## src/rtl/gate_truth_sweeper_if.sv

```systemverilog
// gate_truth_sweeper_if
//   Bundles the sweep handshake and the gate-block stimulus/response signals.
//   Optional feature macro: GATE_SWEEP_ERR_COUNT_EN (adds err_cnt).
// Signals:
//   start   - sweep request (to sweeper)
//   in1/in2 - stimulus A/B to the gate block (from sweeper)
//   gate_in - eight gate outputs under test (to sweeper)
//             [0] and [1] or [2] xor [3] nand [4] nor [5] xnor [6] ~in1 [7] ~in2
//   vec_idx - current vector index 0..3
//   busy    - sweep in progress
//   done    - one-cycle end-of-sweep pulse
//   pass    - high iff err_map == 0, valid from done
//   err_map - sticky per-gate mismatch map, gate_in bit order
//   err_cnt - (optional) total mismatching bits over the sweep
// Modports: master = sweeper side, slave = environment side.
interface gate_truth_sweeper_if;
  logic       start;
  logic       in1;
  logic       in2;
  logic [7:0] gate_in;
  logic [1:0] vec_idx;
  logic       busy;
  logic       done;
  logic       pass;
  logic [7:0] err_map;
`ifdef GATE_SWEEP_ERR_COUNT_EN
  logic [5:0] err_cnt;

  modport master (
    input  start, gate_in,
    output in1, in2, vec_idx, busy, done, pass, err_map, err_cnt
  );
  modport slave (
    output start, gate_in,
    input  in1, in2, vec_idx, busy, done, pass, err_map, err_cnt
  );
`else
  modport master (
    input  start, gate_in,
    output in1, in2, vec_idx, busy, done, pass, err_map
  );
  modport slave (
    output start, gate_in,
    input  in1, in2, vec_idx, busy, done, pass, err_map
  );
`endif
endinterface

```

## src/rtl/gate_truth_sweeper.sv

```systemverilog
// gate_truth_sweeper
//   Drives the two-input gate block through all four input combinations,
//   waits SETTLE_CYCLES after each, then compares the eight fed-back gate
//   outputs against the truth table. Reports a sticky mismatch map and a
//   pass flag with a one-cycle done pulse.
//   Optional feature macro: GATE_SWEEP_ERR_COUNT_EN adds err_cnt, the total
//   number of mismatching bits over a sweep.
// Parameters:
//   SETTLE_CYCLES - idle cycles between driving a vector and sampling it (0..255)
// Ports:
//   clk - clock, rising edge
//   rst - synchronous active-high reset
//   bus - gate_truth_sweeper_if.master (start, in1, in2, gate_in, vec_idx,
//         busy, done, pass, err_map[, err_cnt])
module gate_truth_sweeper #(
  parameter int unsigned SETTLE_CYCLES = 2
) (
  input  logic                  clk,
  input  logic                  rst,
  gate_truth_sweeper_if.master  bus
);

  typedef enum logic [1:0] {
    S_IDLE,
    S_SETTLE,
    S_SAMPLE,
    S_DONE
  } state_t;

  localparam bit         LP_NO_SETTLE = (SETTLE_CYCLES == 0);
  localparam logic [7:0] LP_LAST      = LP_NO_SETTLE ? 8'd0 : 8'(SETTLE_CYCLES - 1);

  state_t     r_state;
  state_t     w_state_nxt;

  logic [7:0] r_cnt;
  logic [1:0] r_vec_idx;
  logic       r_busy;
  logic       r_done;
  logic       r_pass;
  logic [7:0] r_err_map;

  logic [7:0] w_cnt_nxt;
  logic [1:0] w_vec_idx_nxt;
  logic       w_busy_nxt;
  logic       w_done_nxt;
  logic       w_pass_nxt;
  logic [7:0] w_err_map_nxt;

  logic       w_a;
  logic       w_b;
  logic [7:0] w_expected;
  logic [7:0] w_mismatch;
  logic [7:0] w_err_acc;

  // Stimulus is taken straight from the registered vector index, so in1/in2
  // are register outputs and change only where vec_idx does.
  assign w_a = r_vec_idx[1];
  assign w_b = r_vec_idx[0];

  assign w_expected = {~w_b, ~w_a, ~(w_a ^ w_b), ~(w_a | w_b), ~(w_a & w_b),
                       w_a ^ w_b, w_a | w_b, w_a & w_b};
  assign w_mismatch = bus.gate_in ^ w_expected;
  assign w_err_acc  = r_err_map | w_mismatch;

`ifdef GATE_SWEEP_ERR_COUNT_EN
  logic [5:0] r_err_cnt;
  logic [5:0] w_err_cnt_nxt;

  function automatic logic [3:0] popcnt8(input logic [7:0] v);
    logic [3:0] n;
    n = '0;
    for (int unsigned i = 0; i < 8; i++) begin
      n = n + 4'(v[i]);
    end
    return n;
  endfunction
`endif

  // State register
  always_ff @(posedge clk) begin
    if (rst) begin
      r_state <= S_IDLE;
    end else begin
      r_state <= w_state_nxt;
    end
  end

  // Next-state logic
  always_comb begin
    w_state_nxt = r_state;
    case (r_state)
      S_IDLE: begin
        if (bus.start) begin
          w_state_nxt = LP_NO_SETTLE ? S_SAMPLE : S_SETTLE;
        end
      end
      S_SETTLE: begin
        if (r_cnt == LP_LAST) begin
          w_state_nxt = S_SAMPLE;
        end
      end
      S_SAMPLE: begin
        if (r_vec_idx == 2'd3) begin
          w_state_nxt = S_DONE;
        end else begin
          w_state_nxt = LP_NO_SETTLE ? S_SAMPLE : S_SETTLE;
        end
      end
      S_DONE: begin
        w_state_nxt = S_IDLE;
      end
      default: begin
        w_state_nxt = S_IDLE;
      end
    endcase
  end

  // Output logic: next values of the registered outputs. done and pass are
  // produced on the edge entering DONE (pass from the final accumulated map),
  // so both are visible together for the whole DONE cycle.
  always_comb begin
    w_cnt_nxt     = r_cnt;
    w_vec_idx_nxt = r_vec_idx;
    w_busy_nxt    = r_busy;
    w_done_nxt    = 1'b0;
    w_pass_nxt    = r_pass;
    w_err_map_nxt = r_err_map;
`ifdef GATE_SWEEP_ERR_COUNT_EN
    w_err_cnt_nxt = r_err_cnt;
`endif
    case (r_state)
      S_IDLE: begin
        if (bus.start) begin
          w_cnt_nxt     = '0;
          w_vec_idx_nxt = '0;
          w_busy_nxt    = 1'b1;
          w_pass_nxt    = 1'b0;
          w_err_map_nxt = '0;
`ifdef GATE_SWEEP_ERR_COUNT_EN
          w_err_cnt_nxt = '0;
`endif
        end
      end
      S_SETTLE: begin
        w_cnt_nxt = r_cnt + 8'd1;
      end
      S_SAMPLE: begin
        w_err_map_nxt = w_err_acc;
`ifdef GATE_SWEEP_ERR_COUNT_EN
        w_err_cnt_nxt = r_err_cnt + 6'(popcnt8(w_mismatch));
`endif
        if (r_vec_idx == 2'd3) begin
          w_busy_nxt = 1'b0;
          w_done_nxt = 1'b1;
          w_pass_nxt = (w_err_acc == 8'd0);
        end else begin
          w_vec_idx_nxt = r_vec_idx + 2'd1;
          w_cnt_nxt     = '0;
        end
      end
      default: ;
    endcase
  end

  // Output / datapath registers
  always_ff @(posedge clk) begin
    if (rst) begin
      r_cnt     <= '0;
      r_vec_idx <= '0;
      r_busy    <= 1'b0;
      r_done    <= 1'b0;
      r_pass    <= 1'b0;
      r_err_map <= '0;
`ifdef GATE_SWEEP_ERR_COUNT_EN
      r_err_cnt <= '0;
`endif
    end else begin
      r_cnt     <= w_cnt_nxt;
      r_vec_idx <= w_vec_idx_nxt;
      r_busy    <= w_busy_nxt;
      r_done    <= w_done_nxt;
      r_pass    <= w_pass_nxt;
      r_err_map <= w_err_map_nxt;
`ifdef GATE_SWEEP_ERR_COUNT_EN
      r_err_cnt <= w_err_cnt_nxt;
`endif
    end
  end

  assign bus.in1     = w_a;
  assign bus.in2     = w_b;
  assign bus.vec_idx = r_vec_idx;
  assign bus.busy    = r_busy;
  assign bus.done    = r_done;
  assign bus.pass    = r_pass;
  assign bus.err_map = r_err_map;
`ifdef GATE_SWEEP_ERR_COUNT_EN
  assign bus.err_cnt = r_err_cnt;
`endif

endmodule
```

## src/flat_wrapper.sv

```systemverilog
// flat-port wrapper written by rule: the top's interface ports become plain ports
module gate_truth_sweeper_flat 
#(
  parameter int unsigned SETTLE_CYCLES = 2
)
  (clk, rst, bus_start, bus_gate_in, bus_in1, bus_in2, bus_vec_idx, bus_busy, bus_done, bus_pass, bus_err_map);
  gate_truth_sweeper_if bus_i ();
  input  logic clk;
  input  logic rst;
  input wire logic [$bits(bus_i.start)-1:0] bus_start;
  input wire logic [$bits(bus_i.gate_in)-1:0] bus_gate_in;
  output wire logic [$bits(bus_i.in1)-1:0] bus_in1;
  output wire logic [$bits(bus_i.in2)-1:0] bus_in2;
  output wire logic [$bits(bus_i.vec_idx)-1:0] bus_vec_idx;
  output wire logic [$bits(bus_i.busy)-1:0] bus_busy;
  output wire logic [$bits(bus_i.done)-1:0] bus_done;
  output wire logic [$bits(bus_i.pass)-1:0] bus_pass;
  output wire logic [$bits(bus_i.err_map)-1:0] bus_err_map;
  assign bus_i.start = bus_start;
  assign bus_i.gate_in = bus_gate_in;
  assign bus_in1 = bus_i.in1;
  assign bus_in2 = bus_i.in2;
  assign bus_vec_idx = bus_i.vec_idx;
  assign bus_busy = bus_i.busy;
  assign bus_done = bus_i.done;
  assign bus_pass = bus_i.pass;
  assign bus_err_map = bus_i.err_map;
  gate_truth_sweeper #(.SETTLE_CYCLES(SETTLE_CYCLES)) u_core (.clk(clk), .rst(rst), .bus(bus_i));
endmodule
```

## config.mk

```make
export PLATFORM = asap7
export DESIGN_NAME = gate_truth_sweeper_flat
export DESIGN_NICKNAME = d
export VERILOG_FILES = /design/src/rtl/gate_truth_sweeper_if.sv /design/src/rtl/gate_truth_sweeper.sv /design/src/flat_wrapper.sv
export SDC_FILE = /design/constraint.sdc
export NUM_CORES = 1
export LEC_CHECK = 0
export BUFFER_PORTS_ARGS = -buffer_cell BUFx4_ASAP7_75t_R
export CORE_MARGIN = 1
export CORE_UTILIZATION = 50
export CORNER = BC
export DETAILED_ROUTE_END_ITERATION = 8
export GPL_TIMING_DRIVEN = 1
export PLACE_DENSITY = 0.84
export RECOVER_POWER = 50
export SETUP_SLACK_MARGIN = 20.0
export SLEW_MARGIN = 20
export SYNTH_ARGS = -nofsm -noshare
export SYNTH_HDL_FRONTEND = slang
export SYNTH_SLANG_ARGS = --single-unit
```

## constraint.sdc

```tcl
# times in ps, capacitances in fF
create_clock -name clk -period 310 [get_ports clk]
set_clock_uncertainty 15 [all_clocks]
set_input_delay 62 -clock clk [delete_from_list [all_inputs] [get_ports clk]]
set_output_delay 62 -clock clk [all_outputs]
set_load 5 [all_outputs]
```

==> results of run 1 <==
==> metrics by stage <==
stage | hold WS, ps | cells | setup WS, ps | power (uW) | cell area [um^2]
floorplan | 26.9 | 151 | 108 | 176 | 19.0
global placement | 28.9 | 210 | 98.1 | 185 | 21.9
detailed placement | 28.8 | 210 | 94.9 | 186 | 21.9
CTS | 24.1 | 214 | 83.2 | 252 | 22.4
global route | 23.7 | 214 | 78.0 | 258 | 22.4
finish | 24.3 | 214 | 83.5 | 252 | 22.4
==> cell type report <==
type | instances | share of cell area
clock buffer | 4 | 0.0202
inverter | 28 | 0.0548
multi-input combinational | 90 | 0.453
sequential | 23 | 0.300
tap | 44 | 0.0574
timing repair buffer | 25 | 0.114
==> worst reg2reg max path, stage by stage (launching register included) <==
cell and delay, ps:
DFFHQNx1 56, INVx1 20, NAND2x1 34, OR5x1 41
OR5x1 35, OAI21x1 10
==> state kept, by name (all words and copies together) (netlist names) <==
signal              flops
u_core.r_state          2
u_core.r_cnt            8
u_core.bus.err_map      8
u_core.bus.vec_idx      2
u_core.bus.done         1
u_core.bus.busy         1
u_core.bus.pass         1
==> Yosys cell counts, drive strengths merged <==
library cell,n
AND2,13
DFFHQN,23
INV,28
NOR2,5
AND4,7
OA21,11
XNOR2,9
AND3,4
AOI211,2
OAI21,3
OR3,5
AO21,3
OA211,1
AOI21,3
NOR3,1
BUF,10
OR5,2
OR4,4
NAND2,5
XOR2,2
AND5,1
OAI22,9
==> cell usage in the layout, fill, tap and decap left out, drive strengths merged <==
master	n
AO21	3
OA211	1
OR4	4
AOI21	3
NOR2	5
AND3	4
AOI211	2
OR5	2
OAI21	3
NAND2	5
AND4	7
OA21	11
AND2	13
XOR2	2
XNOR2	9
DFFHQN	23
BUF	29
OR3	5
INV	28
AND5	1
NOR3	1
OAI22	9
==> layer usage <==
layer	GRT usage	vias to the layer above	share of wire
M3	0.123	40	0.50
M1	-	536	-
M2	0.123	695	0.39
M5	0.0305	0	0.049
M7	0	-	0
M6	0	0	0
M4	0.0142	16	0.049
==> path summary, 6_finish.rpt <==
path	start	endpoint	slack [ps]	cells after the start
worst max-delay path	u_core.bus.vec_idx[0]$_SDFFE_PP0P_	bus_vec_idx[0]	84	2
worst min register to register	u_core.bus.pass$_SDFFE_PP0P_	u_core.bus.pass$_SDFFE_PP0P_	30	2
worst min-delay path	rst	u_core.r_cnt[5]$_SDFFE_PP0P_	24	2
worst max register to register	u_core.r_state[1]$_SDFFE_PP0P_	u_core.bus.pass$_SDFFE_PP0P_	89	5
==> cell families (layout without fill, tap and decap cells) <==
group	after synthesis	in the layout
xor gates and xnor gates	11	11
buffers and inverters	38	57
and+or+nand+nor	47	47
DFF	23	23
AOI/OAI and AO/OA	32	32
==> report_power, final <==
| group | total, uW | internal (uW) | leakage (uW) | switching [uW] |
|---|---|---|---|---|
| sequential | 124 | 118 | 0.00378 | 6.49 |
| combinational | 57.4 | 27.9 | 0.00972 | 29.6 |
| clock | 70.2 | 35.1 | 0.000359 | 35.1 |
| total | 252 | 181 | 0.0139 | 71.2 |
==> out/qor.yml, run 1 <==
grt_pass1_vias: 1286
fin_util: 0.617
cp.arrival_ps: 150
startpoint_type: "register"
drt_iter0_markers: 21
synthSimpleGateAreaFrac: 0.237
fp-row-count: 22
cts_setup_buffers: 0
dieWidth_um: 8.16
clk_pin_slew_worst_paths_ps: 30
cts_hold_buf: 0
dr_wl_m3_um: 155
multi_input_area_um2: 10.1
cp_max_fo: 9
outcome: "finished clean"
dr.pass1.iters: 2
routedLengthm2_um: 121
yosysWarnings: 1
cp_cell_sequence: "INVx1, BUFx4"
clk_path_buf_depth: 2
cts_max_level: 1
drive_gt1_frac: 0.376
worst_pin_slew_ps: 88.7
cp.required_ps: 233
syn_avg_cell_area_um2: 0.126
pin_count: 26
gp_congestion: 0.474
grt_pass1_wl_um: 521
finalCriticalPeriod_ps: 226
synth_area_leader_cell: "DFFHQNx1"
ir_worst_vdd_uv: 3500
clk_latency_ps: 36
finalSetupTns_ps: 0
wl_m4_um: 15
vias: 1287
nFillCells: 206
drcViolationCount: 0
netlist_instances: 151
rsz0062_at_grt: "false"
grt_usage: 0.0595
area_growth_pct: 17.9
synthXorXnorAreaFrac: 0.0938
wire_per_inst_um: 1.44
viasPerCell: 6.01
routed_wl_um: 308
relSlewSlack: 0.723
ant_nets: 0
cts_buffers: 3
synthAdderAreaFrac: 0
crit_slowest_cell: "DFFHQNx1"
synth-seq-cells: 23
synth_compound_area_frac: 0.204
end_kind: "output port"
root_buffer: "BUFx2"
criticalPathCategory: "register to output port"
portBuffers: 25
synth_top_area_frac: 0.354
yosysSeqAreaShare: 0.354
max_clock_freq_ghz: 4.42
synth_area_leaders: "DFFHQNx1, XNOR2x2, OAI22x1"
synth_comb_area_leader: "simple AND/OR/NAND/NOR gates"
grt_overflow: 0
antennaDiodeCount: 0
cts_resized: 0
cp_top_family: "flip-flops"
maxCapViolCount: 0
syn-num-nets: 162
cts.sink_count: 23
crit_buf_inv: 2
die_area_um2: 66.5
synth_area_um2: 19.0
hold_viol_final: 0
synth_cell_types: 26
cts_tree: "done"
hold_class: "input port to register"
grt_max_degree: 14
power.density_nw_per_um2: 11300
max_stage_delay_ps: 62
die_y_um: 8.16
num-nets-final: 182
placeableCoreArea_um2: 36.2
regArea_um2: 6.71
p_leak_uw: 0.0139
dpl.hpwl_um: 245
setup_violations: 0
start_util: 0.523
finalCritPeriodShare: 0.731
slew_viol_final: 0
Power figures use the tool's default switching activity.
==> run 2: changes to the inputs <==
- clock period: 310 -> 230 ps (I/O delays scaled with it)
==> out/qor.yml, run 2 (synthesis gave the netlist of run 1 again) <==
outcome: "finished clean"
criticalPathCategory: "register to output port"
setup_violations: 0  # unchanged
grt_pass1_wl_um: 520  # -0.19%
start_util: 0.523  # unchanged
ir_worst_vdd_uv: 4240  # +21%
cts_setup_buffers: 0  # unchanged
max_clock_freq_ghz: 4.79
rr_startpoint: "u_core.r_cnt[1]$_SDFFE_PP0P_"
viasPerCell: 5.94  # -1.2%
slew_viol_final: 0  # unchanged
dpl.hpwl_um: 250  # +2.2%
cts_max_level: 1  # unchanged
rsz0062_at_grt: "false"
drcViolationCount: 0  # unchanged
drive_gt1_frac: 0.391  # +0.0143
cts_hold_buf: 0  # unchanged
maxCapViolCount: 0  # unchanged
clk_pin_slew_worst_paths_ps: 27  # -3 ps
most-common-layout-cells: "INVx1, BUFx4, DFFHQNx1, AND2x2, OA21x2"
routed_wl_um: 308  # unchanged
fin_util: 0.621  # +0.00443
vias: 1295  # +0.62%
dieWidth_um: 8.16  # unchanged
ff2ff_setup_slack_ps: 25  # -64 ps
p_sw_frac: 0.298  # +0.0150
antennaDiodeCount: 0  # unchanged
wire_per_inst_um: 1.41  # -1.8%
die_area_um2: 66.5  # unchanged
grt_pass1_vias: 1261  # -1.9%
dr.pass1.iters: 2  # unchanged
clk_path_buf_depth: 2  # unchanged
cts_resized: 0  # unchanged
power.density_nw_per_um2: 14000  # +24%
cp_max_fo: 7  # -2
hold_viol_final: 0  # unchanged
layout_commonest_cell: "INVx1"
grt_usage: 0.0598  # +0.000315
cts_buffers: 3  # unchanged
p_leak_uw: 0.0141  # +1.9%
seq_power_share: 0.525  # +0.032
drt_iter0_markers: 48  # +130%
hold_end: "u_core.r_cnt[5]$_SDFFE_PP0P_"
cp.required_ps: 169  # -64 ps
cts_tree: "done"
grt_overflow: 0  # unchanged
cts.sink_count: 23  # unchanged
cp.arrival_ps: 148  # -2 ps
hold_start: "rst"
grt_max_degree: 14  # unchanged
hold_class: "input port to register"
r2r_cells: 5  # unchanged
area_growth_pct: 18.8
die_y_um: 8.16  # unchanged
startpoint_type: "register"
relSlewSlack: 0.730  # +0.00715
end_kind: "output port"
ant_nets: 0  # unchanged
r2r_end: "u_core.r_cnt[7]$_SDFFE_PP0P_"
pin_count: 26  # unchanged
portBuffers: 25  # unchanged
num-nets-final: 186  # +2.2%
fp-row-count: 22  # unchanged
finalCriticalPeriod_ps: 209
p_int_uw: 221  # +22%
root_buffer: "BUFx2"
placeableCoreArea_um2: 36.2  # unchanged
finalSetupTns_ps: 0  # unchanged
finalCritPeriodShare: 0.908
share_comb_of_total_power: 0.259  # +0.031
p_sw_uw: 93.7  # +32%
gp_congestion: 0.477  # +0.74%
whs_path_depth: 2  # unchanged
clk_latency_ps: 35  # about the same
worst_pin_slew_ps: 86.4  # -2.29 ps
pwr-share-clk: 0.216  # -0.063
==> run 2: changes by cell type in the layout (fill, tap and decap cells not counted), sizes merged <==
| cell | before | now |
|---|---|---|
| BUF | 29 | 33 |
==> run 2: power groups by stage <==
stage | Combinational (uW) | Clock, uW | Sequential (uW)
finish | 81.6 | 68.1 | 165
detailed placement | 81.7 | 0 | 171
CTS | 81.8 | 69.5 | 165
floorplan | 67.6 | 0 | 169
global placement | 80.7 | 0 | 171
global route | 84.6 | 72.5 | 166
==> run 2: layout make-up <==
type / instances / area, um^2
clock buffer: 4 / 0.292
tap: 44 / 1.28
timing repair buffer: 29 / 2.87
fill: 202 / 13.7
multi-input combinational: 90 / 10.1
sequential: 23 / 6.71
inverter: 28 / 1.22
==> run 2: routing by layer <==
metal / share of wire / wire (um) / vias up / global-route usage
M1: - / - / 543 / -
M2: 0.37 / 113 / 676 / 0.120
M3: 0.50 / 154 / 60 / 0.124
M4: 0.075 / 23 / 16 / 0.0155
M5: 0.052 / 16 / 0 / 0.0325
M6: 0 / 0 / 0 / 0
M7: 0 / 0 / - / 0
==> run 2: stage by stage <==
step	cell area (um^2)	power (uW)	setup WS, ps	hold WS [ps]	std cells
floorplan	19.0	237	28.0	26.9	151
global placement	22.2	252	26.7	28.8	214
detailed placement	22.2	253	22.7	28.9	214
CTS	22.5	317	24.9	9.35	218
global route	22.5	323	14.7	9.55	218
finish	22.5	315	21.2	10.3	218
==> run 2: how the worst max path moves through the flow <==
| stage | cells after the start | start | to | slack, ps |
|---|---|---|---|---|
| 6_report | 3 | u_core.bus.vec_idx[1]$_SDFFE_PP0P_ | bus_in1 | 21 |
| 5_1_grt | 3 | u_core.bus.vec_idx[1]$_SDFFE_PP0P_ | bus_in1 | 15 |
| 4_1_cts | 3 | u_core.bus.vec_idx[1]$_SDFFE_PP0P_ | bus_in1 | 25 |
| 3_5_place_dp | 5 | u_core.r_cnt[1]$_SDFFE_PP0P_ | u_core.r_cnt[7]$_SDFFE_PP0P_ | 23 |
| 3_3_place_gp | 5 | u_core.r_cnt[1]$_SDFFE_PP0P_ | u_core.r_cnt[7]$_SDFFE_PP0P_ | 27 |
| 2_1_floorplan | 5 | u_core.r_cnt[0]$_SDFFE_PP0P_ | u_core.r_cnt[7]$_SDFFE_PP0P_ | 28 |
==> run 2: critical path, stage by stage, from the launching register on <==
cell,delay (ps)
DFFHQNx1,48
BUFx2,26
INVx1,14
BUFx4,24
==> run 3: changes to the inputs <==
- ABC_AREA: not set -> 1
- CTS_BUF_LIST: not set -> BUFx4_ASAP7_75t_R
- PLACE_DENSITY: 0.84 -> 0.75
==> out/qor.yml, run 3 <==
dpl.hpwl_um: 265  # +6.0%
synth_area_leaders: "DFFHQNx1, NOR2x1, AO21x1"
fin_util: 0.636  # +0.0153
synth_cell_types: 23  # -12%
synth-seq-cells: 23  # unchanged
cts.sink_count: 23  # unchanged
num-nets-final: 202  # +8.6%
startpoint_type: "register"
wl_m4_um: 16  # -30%
criticalPathCategory: "register to output port"
cp_top_family: "flip-flops"
synth-main-ff-cell: "DFFHQNx1"
synthSimpleGateAreaFrac: 0.280  # +0.0431
crit_buf_inv: 2  # -1
synth_area_leader_cell: "DFFHQNx1"
hold_class: "input port to register"
placedCellCount: 230  # +7.5%
ff2ff_setup_slack_ps: 28  # +3 ps
layout_commonest_cell: "INVx1"
root_buffer: "BUFx4"
cts_max_level: 1  # unchanged
r2r_end: "u_core.r_cnt[7]$_SDFFE_PP0P_"
relSlewSlack: 0.817  # +0.0869
grt_usage: 0.0638  # +0.00400
gp_congestion: 0.459  # -3.9%
yosysWarnings: 1  # unchanged
synthAdderAreaFrac: 0  # unchanged
whs_ps: 6.82  # -3.44 ps
syn-num-nets: 175  # +8.0%
synth_comb_area_leader: "simple AND/OR/NAND/NOR gates"
drt_iter0_markers: 13  # -73%
rsz0062_at_grt: "false"
routed_wl_um: 318  # +3.2%
clk_path_buf_depth: 2  # unchanged
synthArstFlopShare: 0  # unchanged
drcViolationCount: 0  # unchanged
pin_count: 26  # unchanged
hold_viol_final: 0  # unchanged
share_comb_of_total_power: 0.250  # -0.009
dieWidth_um: 8.22  # +0.72%
outcome: "finished clean"
slew_viol_final: 0  # unchanged
drive_gt1_frac: 0.305  # -0.0855
antennaDiodeCount: 0  # unchanged
grt_pass1_vias: 1308  # +3.7%
vias: 1321  # +2.0%
max_clock_freq_ghz: 4.85  # +1.2%
syn_avg_cell_area_um2: 0.118  # -6.2%
cts_tree: "done"
end_kind: "output port"
setup_violations: 0  # unchanged
hold_start: "rst"
crit_slowest_cell: "DFFHQNx2"
synthXorXnorAreaFrac: 0.0257  # -0.0682
routedLengthm2_um: 134  # +19%
p_sw_uw: 99.6  # +6.3%
synth_area_um2: 19.3  # +1.9%
max_stage_delay_ps: 57  # +9 ps
seq_power_share: 0.491  # -0.034
cts_hold_buf: 0  # unchanged
cp.arrival_ps: 145  # -2 ps
portBuffers: 25  # unchanged
start_util: 0.528  # +0.00539
placeableCoreArea_um2: 36.6  # +0.88%
clk_pin_slew_worst_paths_ps: 19  # -8 ps
die_y_um: 8.22  # +0.72%
worst_pin_slew_ps: 58.6  # -27.8 ps
grt_pass1_wl_um: 555  # +6.7%
ant_nets: 0  # unchanged
maxCapViolCount: 0  # unchanged
p_leak_uw: 0.0147  # +4.3%
hold_end: "u_core.r_cnt[5]$_SDFFE_PP0P_"
viasPerCell: 5.65  # -5.0%
p_int_uw: 237  # +7.2%
die_area_um2: 67.5  # +1.5%
cp.required_ps: 169  # about the same
r2r_cells: 8  # +3
ir_worst_vdd_uv: 4350  # +2.8%
rr_startpoint: "u_core.r_state[0]$_SDFFE_PP0P_"
synthMostInstantiatedCell: "INVx1"
power.density_nw_per_um2: 14500  # +3.5%
total_power_uw: 337  # +6.9%
dr.pass1.iters: 2  # unchanged
wire_per_inst_um: 1.36  # -3.8%
area_growth_pct: 20.4
dr_wl_m3_um: 148  # -3.9%
finalSetupTns_ps: 0  # unchanged
cp_cell_sequence: "INVx1, BUFx4"
netlist_top_cells_count: "INVx1, DFFHQNx1, NOR2x1"
grt_max_degree: 13  # -1
netlist_instances: 164  # +8.6%
whs_path_depth: 2  # unchanged
synth_top_area_frac: 0.347  # -0.00668
clk_latency_ps: 40  # +5 ps
finalCritPeriodShare: 0.897  # -0.0106
p_sw_frac: 0.296  # -0.00184
stdcell_count: 234  # +7.3%
pwr-share-clk: 0.259  # +0.043
most-common-layout-cells: "INVx1, BUFx4, DFFHQNx1, NOR2x1, AO21x1"
grt_overflow: 0  # unchanged
yosysSeqAreaShare: 0.347  # -0.00668
finalCriticalPeriod_ps: 206  # -2.44 ps
fp-row-count: 22  # unchanged
cp_max_fo: 6  # -1
cts_buffers: 3  # unchanged
synth_compound_area_frac: 0.247  # +0.0429
==> run 3: cell count changes in the layout (fill, tap and decap cells not counted), moves of 5 or more <==
cell,change
AND2x2,-6
AND4x1,-5
AO21x1,+12
AOI21x1,+8
BUFx2,-6
NAND2x1,+8
NOR2x1,+13
OA211x2,+5
OA21x2,-8
OAI21x1,+7
OAI22x1,-9
XNOR2x2,-9
==> run 3: how the worst max path moves through the flow <==
stage | startpoint | endpoint | slack [ps] | cells past startpoint
2_1_floorplan | u_core.r_state[0]$_SDFFE_PP0P_ | u_core.r_cnt[7]$_SDFFE_PP0P_ | 31 | 8
3_3_place_gp | u_core.r_cnt[0]$_SDFFE_PP0P_ | u_core.r_cnt[7]$_SDFFE_PP0P_ | 29 | 8
3_5_place_dp | u_core.r_state[1]$_SDFFE_PP0P_ | u_core.r_cnt[7]$_SDFFE_PP0P_ | 25 | 7
4_1_cts | u_core.bus.vec_idx[1]$_SDFFE_PP0P_ | bus_in1 | 23 | 2
5_1_grt | u_core.r_state[0]$_SDFFE_PP0P_ | u_core.r_cnt[3]$_SDFFE_PP0P_ | 18 | 8
6_report | u_core.bus.vec_idx[0]$_SDFFE_PP0P_ | bus_in2 | 24 | 2
==> run 3: power by group through the flow <==
stage | registers, uW | logic [uW] | clock network, uW
CTS | 166 | 85.0 | 88.4
detailed placement | 171 | 84.6 | 0
global route | 166 | 88.2 | 92.2
global placement | 171 | 83.9 | 0
finish | 165 | 84.0 | 87.3
floorplan | 170 | 68.5 | 0
==> run 3: cells by family after synthesis <==
group           after synthesis
simple gates                 55
xor+xnor                      3
buf+inv                      38
flops                        23
compound gates               45
==> run 3: timing repair <==
| action | 4_1_cts | 5_1_grt |
|---|---|---|
| pin swaps | 0 | 0 |
| resized for setup | 1 | 1 |
| endpoints found under the setup margin | 2 | 2 |
| setup buffers | 0 | 0 |
==> run 3: cell type report <==
type	instances	area [um^2]
Multi-Input combinational cell	103	10.6
Timing Repair Buffer	28	2.81
Sequential cell	23	6.74
Clock buffer	4	0.408
Inverter	32	1.41
Fill cell	209	13.3
Tap cell	44	1.28
==> run 3: per-stage QoR <==
stage	worst slack (ps)	cell area (um^2)
floorplan	30.8	19.3
global placement	29.0	22.9
detailed placement	25.0	22.9
CTS	22.6	23.3
global route	17.9	23.3
finish	23.6	23.3
==> run 3: worst register-to-register path, stage by stage, from the launching register on <==
cell and delay [ps]:
DFFHQNx1 52, INVx1 19, NOR2x2 11, NAND2x1 16
NAND2x2 17, OAI21x1 26, NAND2x2 19, XNOR2x1 20
NOR2x2 8
==> run 3: routing by layer <==
| layer | GRT usage | share of wire |
|---|---|---|
| M7 | 0 | 0 |
| M6 | 0 | 0 |
| M5 | 0.0271 | 0.057 |
| M4 | 0.0154 | 0.050 |
| M3 | 0.129 | 0.47 |
| M2 | 0.140 | 0.42 |
